**src/rtl/gpredict_pkg.sv**
```systemverilog
// Shared types, constants and the 2-bit saturating counter update for the
// global-history branch predictor controller.
package gpredict_pkg;

  localparam int              CNT_W        = 2;
  localparam logic [CNT_W-1:0] CNT_MIN      = 2'd0;
  localparam logic [CNT_W-1:0] CNT_MAX      = 2'd3;
  // Weakly not-taken: the value every BHT entry holds after the init sweep.
  localparam logic [CNT_W-1:0] BHT_INIT_VAL = 2'b01;
  // Width of the index field stored per in-flight branch; GHR_W must not exceed it.
  localparam int              IDX_W        = 4;

  typedef enum logic [1:0] {INIT, IDLE, UPD_RD, UPD_WR} state_t;

  typedef struct packed {
    logic [IDX_W-1:0] index;
    logic             pred;
  } q_entry_t;

  // Saturating 2-bit counter step: taken counts up to 3, not-taken down to 0.
  function automatic logic [CNT_W-1:0] sat_update(input logic [CNT_W-1:0] c,
                                                  input logic             taken);
    if (taken) return (c == CNT_MAX) ? c : c + CNT_W'(1);
    else       return (c == CNT_MIN) ? c : c - CNT_W'(1);
  endfunction

endpackage

```
**src/rtl/gpredict_inflight_q.sv**
```systemverilog
// In-order queue of in-flight branches. Pointers carry an extra wrap bit so
// full and empty are distinguishable; clear drops everything after the head pop.
module gpredict_inflight_q
  import gpredict_pkg::*;
#(
  parameter  int DEPTH = 4,
  localparam int AW    = $clog2(DEPTH)
)(
  input  logic          clk,
  input  logic          reset,
  input  logic          i_push,
  input  q_entry_t      i_push_data,
  input  logic          i_pop,
  input  logic          i_clr,
  output logic          o_full,
  output logic          o_empty,
  output q_entry_t      o_head,
  output logic [AW-1:0] o_wr_tag
);

  localparam logic [AW:0] PTR_ONE = (AW+1)'(1);

  logic [AW:0] r_rd, r_wr;
  logic [AW:0] w_rd_nxt;
  q_entry_t    r_mem [DEPTH];

  assign w_rd_nxt = i_pop ? r_rd + PTR_ONE : r_rd;
  assign o_empty  = (r_wr == r_rd);
  assign o_full   = (r_wr[AW] != r_rd[AW]) && (r_wr[AW-1:0] == r_rd[AW-1:0]);
  assign o_head   = r_mem[r_rd[AW-1:0]];
  assign o_wr_tag = r_wr[AW-1:0];

  // Pointer update; a clear collapses the write pointer onto the post-pop head.
  always_ff @(posedge clk) begin
    if (reset) begin
      r_rd <= '0;
      r_wr <= '0;
    end else begin
      r_rd <= w_rd_nxt;
      if (i_clr)       r_wr <= w_rd_nxt;
      else if (i_push) r_wr <= r_wr + PTR_ONE;
    end
  end

  // Entry storage; contents are only meaningful between the pointers.
  always_ff @(posedge clk) begin
    if (i_push) r_mem[r_wr[AW-1:0]] <= i_push_data;
  end

endmodule

```
**src/rtl/gpredict_ctrl.sv**
```systemverilog
// Global predictor controller: sweeps the BHT after reset, then arbitrates the
// single BHT port between predict lookups and two-cycle resolve updates,
// keeping speculative/committed history and flushing on mispredict.
module gpredict_ctrl
  import gpredict_pkg::*;
#(
  parameter  int               GHR_W      = IDX_W,
  parameter  int               DEPTH      = 4,
  parameter  logic [CNT_W-1:0] INIT_VAL   = BHT_INIT_VAL,
  parameter  bit               USE_PC_XOR = 1'b0,
  localparam int               AW         = $clog2(DEPTH)
)(
  input  logic             clk,
  input  logic             reset,
  input  logic             pred_req,
  input  logic [7:0]       pred_pc,
  output logic             pred_gnt,
  output logic             pred_valid,
  output logic             pred_taken,
  output logic [AW-1:0]    pred_tag,
  input  logic             res_valid,
  input  logic             res_taken,
  output logic             res_ready,
  output logic             flush,
  output logic             init_done,
  output logic [GHR_W-1:0] bht_idx,
  input  logic [CNT_W-1:0] bht_rdata,
  output logic             bht_we,
  output logic [CNT_W-1:0] bht_wdata
);

  state_t               r_state, w_state_nxt;
  logic [GHR_W-1:0]     r_sweep;
  logic                 r_init_done;
  logic [GHR_W-1:0]     r_spec_ghr, r_commit_ghr;
  logic [CNT_W-1:0]     r_cnt;
  logic                 r_res_taken;
  logic                 r_pred_valid, r_pred_taken;
  logic [AW-1:0]        r_pred_tag;

  logic [GHR_W-1:0]     w_lidx, w_head_idx, w_commit_nxt;
  logic [GHR_W-1:0]     w_bht_idx;
  logic [CNT_W-1:0]     w_bht_wdata;
  logic                 w_bht_we, w_gnt, w_res_ready, w_res_hs, w_pop, w_flush;
  logic                 w_q_full, w_q_empty;
  logic [AW-1:0]        w_wr_tag;
  q_entry_t             w_head, w_push_data;

  assign w_lidx       = USE_PC_XOR ? (r_spec_ghr ^ pred_pc[GHR_W-1:0]) : r_spec_ghr;
  assign w_head_idx   = GHR_W'(w_head.index);
  assign w_commit_nxt = {r_commit_ghr[GHR_W-2:0], r_res_taken};
  assign w_push_data  = '{index: IDX_W'(w_lidx), pred: bht_rdata[1]};

  gpredict_inflight_q #(.DEPTH(DEPTH)) u_q (
    .clk         (clk),
    .reset       (reset),
    .i_push      (w_gnt),
    .i_push_data (w_push_data),
    .i_pop       (w_pop),
    .i_clr       (w_flush),
    .o_full      (w_q_full),
    .o_empty     (w_q_empty),
    .o_head      (w_head),
    .o_wr_tag    (w_wr_tag)
  );

  // State register.
  always_ff @(posedge clk) begin
    if (reset) r_state <= INIT;
    else       r_state <= w_state_nxt;
  end

  // Next state and BHT port / handshake decode; everything is held low in reset.
  always_comb begin
    w_state_nxt = r_state;
    w_bht_idx   = '0;
    w_bht_we    = 1'b0;
    w_bht_wdata = '0;
    w_gnt       = 1'b0;
    w_res_ready = 1'b0;
    w_res_hs    = 1'b0;
    w_pop       = 1'b0;
    w_flush     = 1'b0;
    case (r_state)
      INIT: begin
        w_bht_we    = 1'b1;
        w_bht_idx   = r_sweep;
        w_bht_wdata = INIT_VAL;
        if (&r_sweep) w_state_nxt = IDLE;
      end
      IDLE: begin
        w_bht_idx   = w_lidx;
        w_res_ready = !w_q_empty;
        w_res_hs    = w_res_ready && res_valid;
        w_gnt       = pred_req && !w_q_full && !w_res_hs;
        if (w_res_hs) w_state_nxt = UPD_RD;
      end
      UPD_RD: begin
        w_bht_idx   = w_head_idx;
        w_state_nxt = UPD_WR;
      end
      UPD_WR: begin
        w_bht_idx   = w_head_idx;
        w_bht_we    = 1'b1;
        w_bht_wdata = sat_update(r_cnt, r_res_taken);
        w_pop       = 1'b1;
        w_flush     = (r_res_taken != w_head.pred);
        w_state_nxt = IDLE;
      end
      default: w_state_nxt = INIT;
    endcase
    if (reset) begin
      w_bht_idx   = '0;
      w_bht_we    = 1'b0;
      w_bht_wdata = '0;
      w_gnt       = 1'b0;
      w_res_ready = 1'b0;
      w_res_hs    = 1'b0;
      w_pop       = 1'b0;
      w_flush     = 1'b0;
    end
  end

  // Init sweep counter and the sticky init_done flag.
  always_ff @(posedge clk) begin
    if (reset) begin
      r_sweep     <= '0;
      r_init_done <= 1'b0;
    end else if (r_state == INIT) begin
      r_sweep <= r_sweep + GHR_W'(1);
      if (&r_sweep) r_init_done <= 1'b1;
    end
  end

  // History registers: speculative shifts on grant, repaired from commit on flush.
  always_ff @(posedge clk) begin
    if (reset) begin
      r_spec_ghr   <= '0;
      r_commit_ghr <= '0;
    end else if (r_state == UPD_WR) begin
      r_commit_ghr <= w_commit_nxt;
      if (w_flush) r_spec_ghr <= w_commit_nxt;
    end else if (w_gnt) begin
      r_spec_ghr <= {r_spec_ghr[GHR_W-2:0], bht_rdata[1]};
    end
  end

  // Resolve datapath: outcome captured at handshake, counter captured in UPD_RD.
  always_ff @(posedge clk) begin
    if (reset) begin
      r_res_taken <= 1'b0;
      r_cnt       <= '0;
    end else begin
      if (w_res_hs)            r_res_taken <= res_taken;
      if (r_state == UPD_RD)   r_cnt       <= bht_rdata;
    end
  end

  // Predict response, one cycle after the grant.
  always_ff @(posedge clk) begin
    if (reset) begin
      r_pred_valid <= 1'b0;
      r_pred_taken <= 1'b0;
      r_pred_tag   <= '0;
    end else begin
      r_pred_valid <= w_gnt;
      if (w_gnt) begin
        r_pred_taken <= bht_rdata[1];
        r_pred_tag   <= w_wr_tag;
      end
    end
  end

  assign pred_gnt   = w_gnt;
  assign pred_valid = r_pred_valid;
  assign pred_taken = r_pred_taken;
  assign pred_tag   = r_pred_tag;
  assign res_ready  = w_res_ready;
  assign flush      = w_flush;
  assign init_done  = r_init_done;
  assign bht_idx    = w_bht_idx;
  assign bht_we     = w_bht_we;
  assign bht_wdata  = w_bht_wdata;

endmodule

```
**config.mk**
```make
export PLATFORM = asap7
export DESIGN_NAME = gpredict_ctrl
export DESIGN_NICKNAME = d
export VERILOG_FILES = /design/src/rtl/gpredict_pkg.sv /design/src/rtl/gpredict_inflight_q.sv /design/src/rtl/gpredict_ctrl.sv
export SDC_FILE = /design/constraint.sdc
export NUM_CORES = 1
export LEC_CHECK = 0
export ABC_AREA = 1
export BUFFER_PORTS_ARGS = -buffer_cell BUFx2_ASAP7_75t_R
export CORE_ASPECT_RATIO = 0.6
export CORE_MARGIN = 1.5
export CORE_UTILIZATION = 59
export CORNER = TC
export CTS_BUF_LIST = BUFx8_ASAP7_75t_R BUFx16f_ASAP7_75t_R
export CTS_CLUSTER_DIAMETER = 8
export CTS_CLUSTER_SIZE = 24
export DETAILED_ROUTE_END_ITERATION = 12
export GPL_TIMING_DRIVEN = 0
export PLACE_DENSITY = 0.81
export REMOVE_ABC_BUFFERS = 1
export SYNTH_ARGS = -nofsm -noshare
export SYNTH_HDL_FRONTEND = slang
export SYNTH_SLANG_ARGS = --single-unit
```
**constraint.sdc**
```tcl
# times in ps, capacitances in fF
create_clock -name clk -period 340 [get_ports clk]
set_input_delay 0 -clock clk [delete_from_list [all_inputs] [get_ports clk]]
set_output_delay 0 -clock clk [all_outputs]
set_load 2 [all_outputs]
```
# Word level (Yosys, flattened, before mapping)
# Memory sizes are Yosys's and may differ from the RTL's. A register that Yosys moved wholly into a read port is not among the register bits.
# Cells that the tools add are included.
[classes] reduce_logical=17 addsub=5 n_eq_ne=11 n_mux=31
[ops] op="2-to-1 mux 4 bit" n=4
[ops] op="2-to-1 mux 1 bit" n=14
[ops] op="2-to-1 mux 2 bit" n=7
[ops] op="one-hot mux 4 bit (3 select lines)" n=1
[ops] op="2-to-1 mux 3 bit" n=3
[ops] op="one-hot mux 2 bit (4 select lines)" n=1
[ops] op="adder 3 x 1 -> 3 bit (second input constant)" n=2
[ops] op="== test 2 bit (second input constant)" n=3
[ops] op="AND reduction 5 bit" n=1
[ops] op="adder 4 x 1 -> 4 bit (second input constant)" n=1
[ops] op="logical AND 1 bit" n=4
[ops] op="logical NOT 2 bit" n=2
[ops] op="inequality test 2 bit (second input constant)" n=2
[ops] op="one-hot mux 2 bit (2 select lines)" n=1
[ops] op="AND reduction 2 bit" n=2
[ops] op="AND reduction 4 bit" n=1
[ops] op="nonzero test 2 bit" n=2
[ops] op="OR reduction 2 bit" n=2
[ops] op="== test 3 bit" n=1
[ops] op="logical NOT 1 bit" n=3
[ops] op="adder 2 x 1 -> 2 bit (second input constant)" n=1
[ops] op="== test 2 x 1 -> 1 bit (second input constant)" n=1
[ops] op="== test 2 bit" n=1
[ops] op="inequality test 1 bit" n=2
[ops] op="2 further kinds" n=2
[totals] out_inout_bits=15 mem_bits_rw=20 reg_bits=27 memories=1
[mem_list] name="u_q.r_mem" words=4 word_bits=5 rd=1 rd_clocked_by_memory_dff=1 wr=1 line_no="gpredict_inflight_q.sv:25" text="q_entry_t r_mem [DEPTH];"

# Longest topological paths before layout
# Gate-level depths: netlist (run 1).
[depth] depth_word=9 ltp_mapped=9

# Hierarchy
# Synthesis (run 1) repeated with hierarchy kept, for this count alone.
[hier_totals] hier_cells=298 hier_area_um2=37.981
[by_module_without_submodules] mod="gpredict_ctrl" instances=1 seq_area_each_um2=6.124 area_each_um2=19.289 cells_per_inst=153
[by_module_without_submodules] mod="gpredict_inflight_q" instances=1 seq_area_each_um2=7.582 area_each_um2=18.692 cells_per_inst=145

# Worst setup path before layout (run 1)
# No wires, ideal clock.
[synth_timing] path_kind="register to register" from="register u_q.r_wr[2]" to="memory u_q.r_mem[1][1] (netlist bit)" n_path_buf=1 t_required_ps=319.7 slack_ps=50.9 stages_incl_launch_ff=8 arrival_ps=268.9 setup_ps=20.3 synth_period_minus_slack_ps=289.1 path_cell_list="DFFHQNx1 > XOR2x2 > NOR3x1 > OAI21x1 > NOR2x2 > BUFx6f > AO21x1 > NAND2x2"
[synth_between] elab_chain_len=9 word_cells_on_any_way=13 classes_between="2 x eq/ne; 4 x mux; 7 x reduce/logical"
[synth_rtl] item="from (decl)" line_no="gpredict_inflight_q.sv:23" text="logic [AW:0] r_rd, r_wr;"
[synth_rtl] item="from (signal assigned)" line_no="gpredict_inflight_q.sv:40" text="if (i_clr) r_wr <= w_rd_nxt;"
[synth_rtl] item="from (signal assigned)" line_no="gpredict_inflight_q.sv:41" text="else if (i_push) r_wr <= r_wr + PTR_ONE;"
[synth_rtl] item="== test 3 bit or inequality test 1 bit (tied branches)" line_no="gpredict_inflight_q.sv:28, gpredict_inflight_q.sv:29"
[synth_rtl] item="logical NOT 1 bit or logical AND 1 bit (tied branches)" line_no="gpredict_ctrl.sv:93, gpredict_inflight_q.sv:29"
[synth_rtl] item="logical AND 1 bit or logical NOT 1 bit (tied branches)" line_no="gpredict_ctrl.sv:94, gpredict_ctrl.sv:95"
[synth_rtl] item="logical NOT 1 bit or logical AND 1 bit (tied branches)" line_no="gpredict_ctrl.sv:95" text="w_gnt = pred_req && !w_q_full && !w_res_hs;"
[synth_rtl] item="logical AND 1 bit *" line_no="gpredict_ctrl.sv:95"
[synth_rtl] item="2-to-1 mux 1 bit *" line_no="gpredict_ctrl.sv:84" text="case (r_state)"
[synth_rtl] item="2-to-1 mux 1 bit *" line_no="gpredict_ctrl.sv:112" text="if (reset) begin"
[synth_rtl] item="2-to-1 mux 1 bit *" line_no="gpredict_inflight_q.sv:47" text="if (i_push) r_mem[r_wr[AW-1:0]] <= i_push_data;"
[synth_rtl] item="2-to-1 mux 1 bit (not written as such) *" line_no="gpredict_inflight_q.sv:47"
[synth_rtl] item="to (decl)" line_no="gpredict_inflight_q.sv:25"
# Every way passes the cells marked *; elsewhere a longest branch is shown, timed or not.

# Final worst setup path (run 1)
[layout_timing] from="register u_q.r_rd[1]" to="output port pred_gnt"
[layout_between] elab_chain_len=7 word_cells_on_any_way=11 classes_between="2 x eq/ne; 2 x mux; 7 x reduce/logical"
[layout_rtl] item="from (decl)" line_no="gpredict_inflight_q.sv:23"
[layout_rtl] item="from (signal assigned)" line_no="gpredict_inflight_q.sv:39" text="r_rd <= w_rd_nxt;"
[layout_rtl] item="== test 3 bit or == test 2 bit (tied branches)" line_no="gpredict_inflight_q.sv:28, gpredict_inflight_q.sv:29"
[layout_rtl] item="logical NOT 1 bit or logical AND 1 bit (tied branches)" line_no="gpredict_ctrl.sv:93, gpredict_inflight_q.sv:29"
[layout_rtl] item="logical AND 1 bit or logical NOT 1 bit (tied branches)" line_no="gpredict_ctrl.sv:94, gpredict_ctrl.sv:95"
[layout_rtl] item="logical NOT 1 bit or logical AND 1 bit (tied branches)" line_no="gpredict_ctrl.sv:95"
[layout_rtl] item="logical AND 1 bit *" line_no="gpredict_ctrl.sv:95"
[layout_rtl] item="2-to-1 mux 1 bit *" line_no="gpredict_ctrl.sv:84"
[layout_rtl] item="2-to-1 mux 1 bit *" line_no="gpredict_ctrl.sv:112"
[layout_rtl] item="to (decl)" line_no="gpredict_ctrl.sv:17" text="output logic pred_gnt,"
# Marks and branches as above.

==> results of run 1 <==
## report_power, final
group	switching [uW]	total [uW]	internal, uW
clock network	55.7	145	89.7
registers	33.8	260	226
logic	132	231	99.4
## final cells by class
| type | count | area share, % |
|---|---|---|
| multi-input combinational | 212 | 51.71 |
| sequential | 47 | 31.89 |
| timing repair buffer | 34 | 6.087 |
| inverter | 36 | 3.754 |
| clock buffer | 8 | 3.585 |
| tap | 44 | 2.976 |
## worst reg2reg max path: cells and delay by family (launching register included)
kind             cells  stage delay, ps
XOR/XNOR             1              36
flip-flops           1              87
AO/OA/AOI/OAI        2              87
AND/OR/NAND/NOR      3             102
## flip-flops by register name (all words and copies together) (netlist names)
name and count:
init_done 1, pred_tag 2, pred_taken 1, pred_valid 1
r_cnt 2, r_commit_ghr 3, r_res_taken 1, r_spec_ghr 4
r_state 2, r_sweep 4, u_q.r_mem 20, u_q.r_rd 3
u_q.r_wr 3
## through the flow
step	hold slack, ps	utilization, %	cells	total power, uW
3_3_place_gp	25.76	64.71	359	486.7
4_1_cts	1.533	68.70	377	636.2
6_report	1.818	69.28	381	636.8
2_1_floorplan	-5.291	-	294	455.7
5_1_grt	1.544	69.28	381	655.8
3_5_place_dp	25.63	64.71	359	489.7
## final timing paths
check / start / endpoint / slack, ps
worst max-delay path: u_q.r_rd[1] / pred_gnt / 15
worst min-delay path: res_taken / r_res_taken / 2
worst max register to register: u_q.r_rd[1] / u_q.r_mem[3][3] / 17
worst min register to register: u_q.r_mem[2][1] / u_q.r_mem[2][1] / 63
## what timing repair did
item                                    in CTS  in global routing
hold buffers                                 7                  0
setup buffers                                2                  4
cloned                                       1                  0
endpoints found under the setup margin      35                 16
resized for setup                            4                  1
endpoints found under the hold margin       11                  0
pin swaps                                    1                  0
## logic make-up (layout without fill, tap and decap cells)
family	count (synthesis)	in the layout	synth area share [%]
buffers and inverters	50	78	8.109
xor gates and xnor gates	10	10	4.185
DFF	47	47	35.13
and+or+nand+nor	98	99	25.26
AOI/OAI and AO/OA	102	102	26.98
adders and majority gates	1	1	0.3363
## layer usage
layer / up-vias / track usage [%] / wire (um)
M4: 18 / 2.245 / 90
M6: 0 / 0 / 0
M5: 0 / 1.673 / 13
M3: 175 / 12.20 / 304
M1: 1062 / - / -
M2: 1488 / 19.77 / 318
M7: - / 0 / 0
## layout by cell type, fill, tap and decap left out, types with 3 or more instances in the layout
| cell | instances |
|---|---|
| AO21x1_ASAP7_75t_R | 42 |
| NAND2x1_ASAP7_75t_R | 16 |
| XOR2x2_ASAP7_75t_R | 4 |
| OAI21x1_ASAP7_75t_R | 24 |
| NAND3x1_ASAP7_75t_R | 4 |
| INVx1_ASAP7_75t_R | 33 |
| NAND2x2_ASAP7_75t_R | 12 |
| AOI21x1_ASAP7_75t_R | 14 |
| OA211x2_ASAP7_75t_R | 4 |
| DFFHQNx1_ASAP7_75t_R | 44 |
| BUFx3_ASAP7_75t_R | 5 |
| BUFx2_ASAP7_75t_R | 28 |
| AND2x2_ASAP7_75t_R | 8 |
| OA21x2_ASAP7_75t_R | 14 |
| AND3x1_ASAP7_75t_R | 7 |
| NOR2x2_ASAP7_75t_R | 3 |
| INVx2_ASAP7_75t_R | 3 |
| XNOR2x2_ASAP7_75t_R | 4 |
| NOR2x1_ASAP7_75t_R | 37 |
| DFFHQNx2_ASAP7_75t_R | 3 |
| AO22x1_ASAP7_75t_R | 4 |
| BUFx8_ASAP7_75t_R | 7 |
| OR3x1_ASAP7_75t_R | 8 |
==> impl_metrics.tcl, run 1 <==
set metrics [dict create \
    run_status "finished clean" \
    die_height_um 9.299 \
    htree_levels 2 \
    ys_warns 1 \
    timing.critical_path.arrival_ps 325 \
    cp_endpoint_kind "output pin" \
    num_antenna_cells 0 \
    synth.cell_area_sq_um 39.02 \
    starting_density_pct 62.70 \
    placed_cell_area_sq_um 40.27 \
    clock_sinks 47 \
    crit_chain "XOR2x1, NOR3x1, OAI21x1, NOR2x2, BUFx6f, BUFx2" \
    crit_path_top_delay_cell "DFFHQNx2_ASAP7_75t_R" \
    worstSkewPairLatency_ps 49 \
    synthesis_to_finish_area_growth_pct 10.50 \
    floorplan.core_area_sq_um 62.23 \
    synth_cells 308 \
    maximum_number_of_pins_on_one_net_before_global_route_repair 31 \
    synthMostInstantiatedCell "DFFHQNx1_ASAP7_75t_R" \
    synthArstFlopShare_pct 0 \
    final.setup.worst_slack_ps 15.37 \
    globalRoute.totalOverflow 0 \
    max_cap_viol_count 0 \
    yosys.area.top_type "DFFHQNx1_ASAP7_75t_R" \
    powerDensity_mw_per_mm2 14770 \
    wl_per_cell_um 1.908 \
    design_area_sq_um 43.11 \
    finish.net_count 351 \
    final.min_clock_period_ps 324.6 \
    tightestPinTransition_ps 126.1 \
    first_global_vias 2420 \
    critPathMaxStageDelay_ps 87 \
    preCtsSetupSlack_ps -44.04 \
    crit_fanout 10 \
    setup-violations-final 0 \
    port-buffer-count 21 \
    area.sequential_sq_um 13.75 \
    route.antenna.remaining_nets 0 \
    finalWeightedCongestion 0.5186 \
    final-max-slew-violation-count 0 \
    finClkSkew_ps 2.764 \
    max-slew-margin-rel_pct 60.58 \
    worst_hold_path_type "in2reg" \
    drt_total_wl_um 727 \
    n_fill_cell 321 \
    design.die.area_sq_um 125.5 \
    seq_area_frac_synth_pct 35.13 \
    hpwl_um 524.1 \
    top_level_ports 30 \
    worstSetupPathType "reg2out" \
    ys_top_cells_by_area "DFFHQNx1_ASAP7_75t_R 35%, AO21x1_ASAP7_75t_R 9.4%, NOR2x1_ASAP7_75t_R 8.1%" \
    post_drt_via_cell_ratio 7.199 \
    multi_input_comb_area_sq_um 22.29 \
    synthFlopType "DFFHQNx1_ASAP7_75t_R" \
    hold_viol_final 0 \
    crit_family "flip-flops" \
    synth_top_area_share_pct 35.13 \
    die-width_um 13.50 \
    layout_worst_path_cycle_share_pct 95.48 \
    setup_tns_ps 0 \
    max_freq_mhz 3080 \
    power.leakage_uw 0.04074 \
    path_clk_slew_ps 18 \
    crit_required_ps 340 \
    global_route.usage.total_pct 7.328 \
    irDropWorstVdd_mv 9.352 \
    timing.critical_path.from_type "flip-flop" \
    drive_gt1_share_pct 29.08 \
    via_count 2743 \
    total_stage_count_of_the_critical_path 6 \
    timing.hold.worst_path_depth 3 \
    cts-root-to-sink-buffers 2 \
    synth.ff_latch_count 47 \
    post-route-drc-count 0 \
    grt_first_pass_wirelength_um 1193 \
    timing.critical_path.buf_inv 2 \
    unrepaired_setup_endpoints_after_global_routing "false" \
    post_synth_num_cell_types 26 \
    clock_tree_from_tritoncts "built" \
    drt_first_pass_iters 3 \
    rows 22 \
    drtIter0Drc 48 \
    yosys-top-cells-count "47 x DFFHQNx1_ASAP7_75t_R, 42 x AO21x1_ASAP7_75t_R, 36 x NOR2x1_ASAP7_75t_R, 34 x INVx1_ASAP7_75t_R, 24 x OAI21x1_ASAP7_75t_R" \
    tritoncts.num_buffers 5 \
    clk_root_buffer_cell "BUFx8_ASAP7_75t_R" \
    reg2regPathDepth 6 \
    avgSynthCellArea_sq_um 0.1267 \
]
No activity file was read; power rests on OpenSTA's default activity.
==> run 2, diff against run 1 <==
--- a/config.mk
+++ b/config.mk
@@ -7,16 +7,16 @@
 export LEC_CHECK = 0
 export ABC_AREA = 1
 export BUFFER_PORTS_ARGS = -buffer_cell BUFx2_ASAP7_75t_R
-export CORE_ASPECT_RATIO = 0.6
+export CAP_MARGIN = 40
 export CORE_MARGIN = 1.5
-export CORE_UTILIZATION = 59
+export CORE_UTILIZATION = 64
 export CORNER = TC
 export CTS_BUF_LIST = BUFx8_ASAP7_75t_R BUFx16f_ASAP7_75t_R
 export CTS_CLUSTER_DIAMETER = 8
 export CTS_CLUSTER_SIZE = 24
 export DETAILED_ROUTE_END_ITERATION = 12
 export GPL_TIMING_DRIVEN = 0
-export PLACE_DENSITY = 0.81
+export PLACE_DENSITY = 0.87
 export REMOVE_ABC_BUFFERS = 1
 export SYNTH_ARGS = -nofsm -noshare
 export SYNTH_HDL_FRONTEND = slang
==> constraint.sdc (replaced) <==
# times in ps, capacitances in fF
create_clock -name clk -period 420 [get_ports clk]
set_input_delay 0 -clock clk [delete_from_list [all_inputs] [get_ports clk]]
set_output_delay 0 -clock clk [all_outputs]
set_load 2 [all_outputs]
==> run 2 against run 1 <==
  * Final cell count up 1.3%
  * Sequential share of layout area up 0.41 points
  * Combinational power down 22%
  * Sequential power down 18%
  * Cell area down 1.6%
  * Highest routed layer unchanged
==> impl_metrics.tcl, run 2 (same netlist as run 1, synthesis figures left out) <==
set metrics [dict create \
    run_status "finished clean" \
    power.leakage_uw 0.03869 \
    floorplan.core_area_sq_um 58.79 \
    post-route-util_pct 72.17 \
    via_count 2591 \
    final-max-slew-violation-count 0 \
    timing.critical_path.from "u_q.r_rd[0]" \
    clock_tree_from_tritoncts "built" \
    crit_fanout 26 \
    tritoncts.num_buffers 5 \
    synthesis_to_finish_area_growth_pct 8.745 \
    max_cap_viol_count 0 \
    setup-violations-final 0 \
    timing.critical_path.from_type "flip-flop" \
    layout_worst_path_cycle_share_pct 90.83 \
    drive_gt1_share_pct 26.06 \
    finClkSkew_ps 2.417 \
    hold_viol_final 0 \
    globalRoute.totalOverflow 0 \
    post-route-drc-count 0 \
    drt_total_wl_um 668 \
    route.antenna.remaining_nets 0 \
    regToRegEndpoint "u_q.r_mem[2][0]" \
    final.min_clock_period_ps 381.5 \
    irDropWorstVdd_mv 3.039 \
    cts.repair_timing.setup_buffer_count 0 \
    drtIter0Drc 72 \
    worst_hold_path_type "in2reg" \
    max-slew-margin-rel_pct 26.74 \
    min_delay_src "pred_req" \
    hold_path_end "pred_valid" \
    starting_density_pct 66.37 \
    global_route.usage.total_pct 7.394 \
    max_freq_mhz 2621 \
    grt_first_pass_wirelength_um 1100 \
    powerDensity_mw_per_mm2 11660 \
    worstSkewPairLatency_ps 49 \
    preCtsSetupSlack_ps 39.98 \
    worstSetupPathType "reg2out" \
    dr_wl_m4_um 58 \
    final.setup.worst_slack_ps 38.51 \
    port-buffer-count 21 \
    die_height_um 10.81 \
    setup_tns_ps 0 \
    finalWeightedCongestion 0.5623 \
    wl_m2_um 263 \
    htree_levels 2 \
    reg2reg_from "u_q.r_rd[0]" \
    drt_first_pass_iters 2 \
    reg2reg_setup_slack_ps 42 \
    die-width_um 10.81 \
    cts-root-to-sink-buffers 2 \
    finish.net_count 344 \
    timing.hold.worst_path_depth 4 \
    reg2regPathDepth 7 \
    maximum_number_of_pins_on_one_net_before_global_route_repair 31 \
    m3WireLength_um 326 \
    top_level_ports 30 \
    first_global_vias 2429 \
    timing.critical_path.arrival_ps 381 \
    layout.cells.most_common_list "47 x DFFHQNx1_ASAP7_75t_R, 42 x AO21x1_ASAP7_75t_R, 36 x NOR2x1_ASAP7_75t_R, 35 x INVx1_ASAP7_75t_R, 28 x BUFx2_ASAP7_75t_R" \
    post_drt_via_cell_ratio 6.712 \
    crit_required_ps 420 \
    cp_endpoint_kind "output pin" \
    clk_root_buffer_cell "BUFx8_ASAP7_75t_R" \
    hpwl_um 495.3 \
    unrepaired_setup_endpoints_after_global_routing "false" \
    largest_register_ffs 20 \
    design.die.area_sq_um 116.8 \
    wl_per_cell_um 1.731 \
    clock_sinks 47 \
    layout.cells.most_common "DFFHQNx1_ASAP7_75t_R" \
    tightestPinTransition_ps 234.4 \
    num_antenna_cells 0 \
    rows 28 \
    path_clk_slew_ps 17 \
]
[run 2: changes by cell type in the layout (fill, tap and decap cells not counted), sizes merged]
cell / change
NOR2: -1
BUF: -8
INV: +2
[run 2: metal layers]
metal | global-route usage [%] | share of wire [%] | vias up
M2 | 16.42 | 39 | 1391
M1 | - | - | 1048
M7 | 0 | 0 | -
M3 | 15.33 | 49 | 132
M5 | 1.980 | 2.8 | 0
M4 | 1.984 | 8.7 | 20
M6 | 0 | 0 | 0
[run 2: critical path, cell delays in order (launching register included)]
cell                  delay (ps)
DFFHQNx1_ASAP7_75t_R         111
XOR2x1_ASAP7_75t_R            42
NOR3x1_ASAP7_75t_R            29
OAI21x1_ASAP7_75t_R           35
NOR2x2_ASAP7_75t_R            60
BUFx2_ASAP7_75t_R             45
[run 2: final cells by class]
cell class	instances	area [sq um]
inverters	36	1.604
fillers	327	16.36
well taps	56	1.633
clock inverters	2	0.1021
flip-flops and latches	47	13.71
clock buffers	6	1.196
repair buffers	28	2.041
multi-input cells	211	22.15
[run 2: what timing repair did]
action,in CTS,in global routing
hold buffers,7,0
endpoints found under the hold margin,11,0
resized for setup,0,0
[run 2: how the worst max path moves through the flow]
stage | end | cells after the start
after detailed placement | u_q.r_mem[2][0] | 7
after CTS | pred_gnt | 5
after global placement | u_q.r_mem[2][0] | 7
final | pred_gnt | 5
after global routing | pred_gnt | 5
after floorplan | u_q.r_mem[0][0] | 7
[run 2: stage by stage]
step / hold slack (ps) / instance area, sq um / power (uW) / cells
finish: 1.254 / 42.43 / 494.7 / 386
global route: 1.069 / 42.43 / 509.5 / 386
CTS: 1.109 / 42.43 / 495.4 / 386
detailed placement: 25.42 / 40.62 / 395.1 / 371
global placement: 24.94 / 40.62 / 392.4 / 371
floorplan: -5.291 / 37.46 / 368.9 / 294
[run 2: power by group]
part / internal, uW / switching [uW]
logic: 78.4 / 102
clock network: 57.8 / 44.5
registers: 183 / 28.6
total: 319 / 175
==> run 3, diff against run 2 <==
==> constraint.sdc (replaced) <==
# times in ps, capacitances in fF
create_clock -name clk -period 420 [get_ports clk]
set_input_delay 105 -clock clk [delete_from_list [all_inputs] [get_ports clk]]
set_output_delay 105 -clock clk [all_outputs]
set_load 2 [all_outputs]
==> run 3 against run 2 <==
  * Critical path type is now in2out
  * Fmax down 6.5%
  * Final cell count is 0.26% lower
  * Highest routed layer unchanged
  * Critical endpoint is now flush
  * Largest cell class unchanged
  * Register-to-register slack better by 42 ps
  * Non-clock buffer count is 2 lower
==> impl_metrics.tcl, run 3 (same netlist as run 1, synthesis figures left out) <==
set metrics [dict create \
    run_status "finished clean" \
    tritoncts.num_buffers 5 \
    unrepaired_setup_endpoints_after_global_routing "false" \
    powerDensity_mw_per_mm2 11710 \
    largest_register_ffs 20 \
    post_drt_via_cell_ratio 6.795 \
    timing.critical_path.mode_cell "BUFx2_ASAP7_75t_R" \
    timing.critical_path.from_type "input pin" \
    htree_levels 2 \
    post-route-drc-count 0 \
    worstSkewPairLatency_ps 49 \
    grt_first_pass_wirelength_um 1120 \
    top_level_ports 30 \
    design_area_sq_um 42.54 \
    worstSetupPathType "in2out" \
    drive_gt1_share_pct 26.75 \
    path_clk_slew_ps 18 \
    setup-violations-final 0 \
    max_cap_viol_count 0 \
    irDropWorstVdd_mv 3.053 \
    hold_viol_final 0 \
    design.die.area_sq_um 116.8 \
    clk_root_buffer_cell "BUFx8_ASAP7_75t_R" \
    cts-hold-fix-buffers 0 \
    final-max-slew-violation-count 0 \
    layout.cells.most_common_list "44 x DFFHQNx1_ASAP7_75t_R, 42 x AO21x1_ASAP7_75t_R, 37 x NOR2x1_ASAP7_75t_R, 34 x INVx1_ASAP7_75t_R, 24 x OAI21x1_ASAP7_75t_R" \
    final.min_clock_period_ps 407.9 \
    fin_total_pwr_uw 498.2 \
    clock_tree_from_tritoncts "built" \
    cp_endpoint_kind "output pin" \
    finClkSkew_ps 2.689 \
    floorplan.core_area_sq_um 58.79 \
    num_antenna_cells 0 \
    reg2reg_from "u_q.r_rd[0]" \
    tightestPinTransition_ps 89.35 \
    hold_slack_ps 62.66 \
    cts-root-to-sink-buffers 2 \
    max_freq_mhz 2452 \
    min_delay_src "u_q.r_mem[2][2]" \
    crit_chain "BUFx2, INVx4, AND2x2, INVx1, AOI21x1, BUFx2" \
    maximum_number_of_pins_on_one_net_before_global_route_repair 31 \
    layout.cells.most_common "DFFHQNx1_ASAP7_75t_R" \
    crit_required_ps 315 \
    max-slew-margin-rel_pct 72.08 \
    globalRoute.totalOverflow 0 \
    die_height_um 10.81 \
    placed_cell_area_sq_um 40.62 \
    drt_first_pass_iters 2 \
    drtIter0Drc 36 \
    via_count 2616 \
    die-width_um 10.81 \
    timing.critical_path.arrival_ps 303 \
    starting_density_pct 66.37 \
    worst_hold_path_type "reg2reg" \
    regToRegEndpoint "r_spec_ghr[0]" \
    crit_path_top_delay_cell "AND2x2_ASAP7_75t_R" \
    first_global_vias 2431 \
    reg2regPathDepth 9 \
    route.antenna.remaining_nets 0 \
    hold_path_end "u_q.r_mem[2][2]" \
    timing.hold.worst_path_depth 2 \
    rows 28 \
    finish.net_count 343 \
    port-buffer-count 21 \
    crit_fanout 30 \
    layout_worst_path_cycle_share_pct 97.12 \
    clock_sinks 47 \
    finalWeightedCongestion 0.5623 \
    drt_total_wl_um 695 \
    global_route.usage.total_pct 7.631 \
    wl_per_cell_um 1.805 \
    reg2reg_setup_slack_ps 84 \
    synthesis_to_finish_area_growth_pct 9.043 \
    critPathMaxStageDelay_ps 42 \
    power.leakage_uw 0.03949 \
    hpwl_um 495.3 \
]
run 3: cell types whose count changed in the layout (fill, tap and decap cells not counted), sizes merged:
cell / change
BUF: -2
NOR2: +1
run 3: what timing repair did:
item / CTS / global route
gates cloned: 1 / 0
endpoints found under the setup margin: 9 / 1
resized for setup: 6 / 1
setup buffers: 5 / 0
pin swaps: 1 / 0
run 3: worst max-delay path, delay by kind of cell:
family / cells / cell delay [ps]
AND/OR/NAND/NOR: 1 / 42
AO/OA/AOI/OAI: 1 / 34
buffers and inverters: 4 / 117
run 3: worst max path at each step:
stage / startpoint / endpoint / slack, ps / depth (start not counted)
2_1_floorplan: reset / pred_gnt / 9 / 4
3_3_place_gp: reset / pred_gnt / -101 / 6
3_5_place_dp: reset / pred_gnt / -104 / 6
4_1_cts: reset / flush / 5 / 6
5_1_grt: reset / flush / 6 / 6
6_report: reset / flush / 12 / 6
run 3: cell type report:
cell class                      count  area, sq um
Fill cell                         327        16.24
Clock buffer                        6        1.196
Inverter                           36        1.662
Multi-Input combinational cell    212        22.23
Tap cell                           56        1.633
Clock inverter                      2       0.1021
Sequential cell                    47        13.75
Timing Repair Buffer               26        1.968
run 3: layer usage:
metal  vias up  track usage [%]  wire [um]
M2        1386            17.79        269
M4          19            1.984         76
M3         165            15.33        332
M7           -                0          0
M1        1046                -          -
M5           0            1.797         16
M6           0                0          0
run 3: power breakdown:
part           internal, uW  switching, uW  total, uW
Clock                  57.8           45.2        103
Sequential              183           28.3        212
Combinational          78.6            105        184
Total                   320            178        498
run 3: through the flow:
step	setup TNS, ps	worst slack [ps]	util (%)	std cells
floorplan	0	8.755	-	294
global placement	-1103	-101.3	69.10	371
detailed placement	-1181	-104.1	69.10	371
CTS	0	5.153	72.35	385
global route	0	5.508	72.37	385
finish	0	12.12	72.37	385
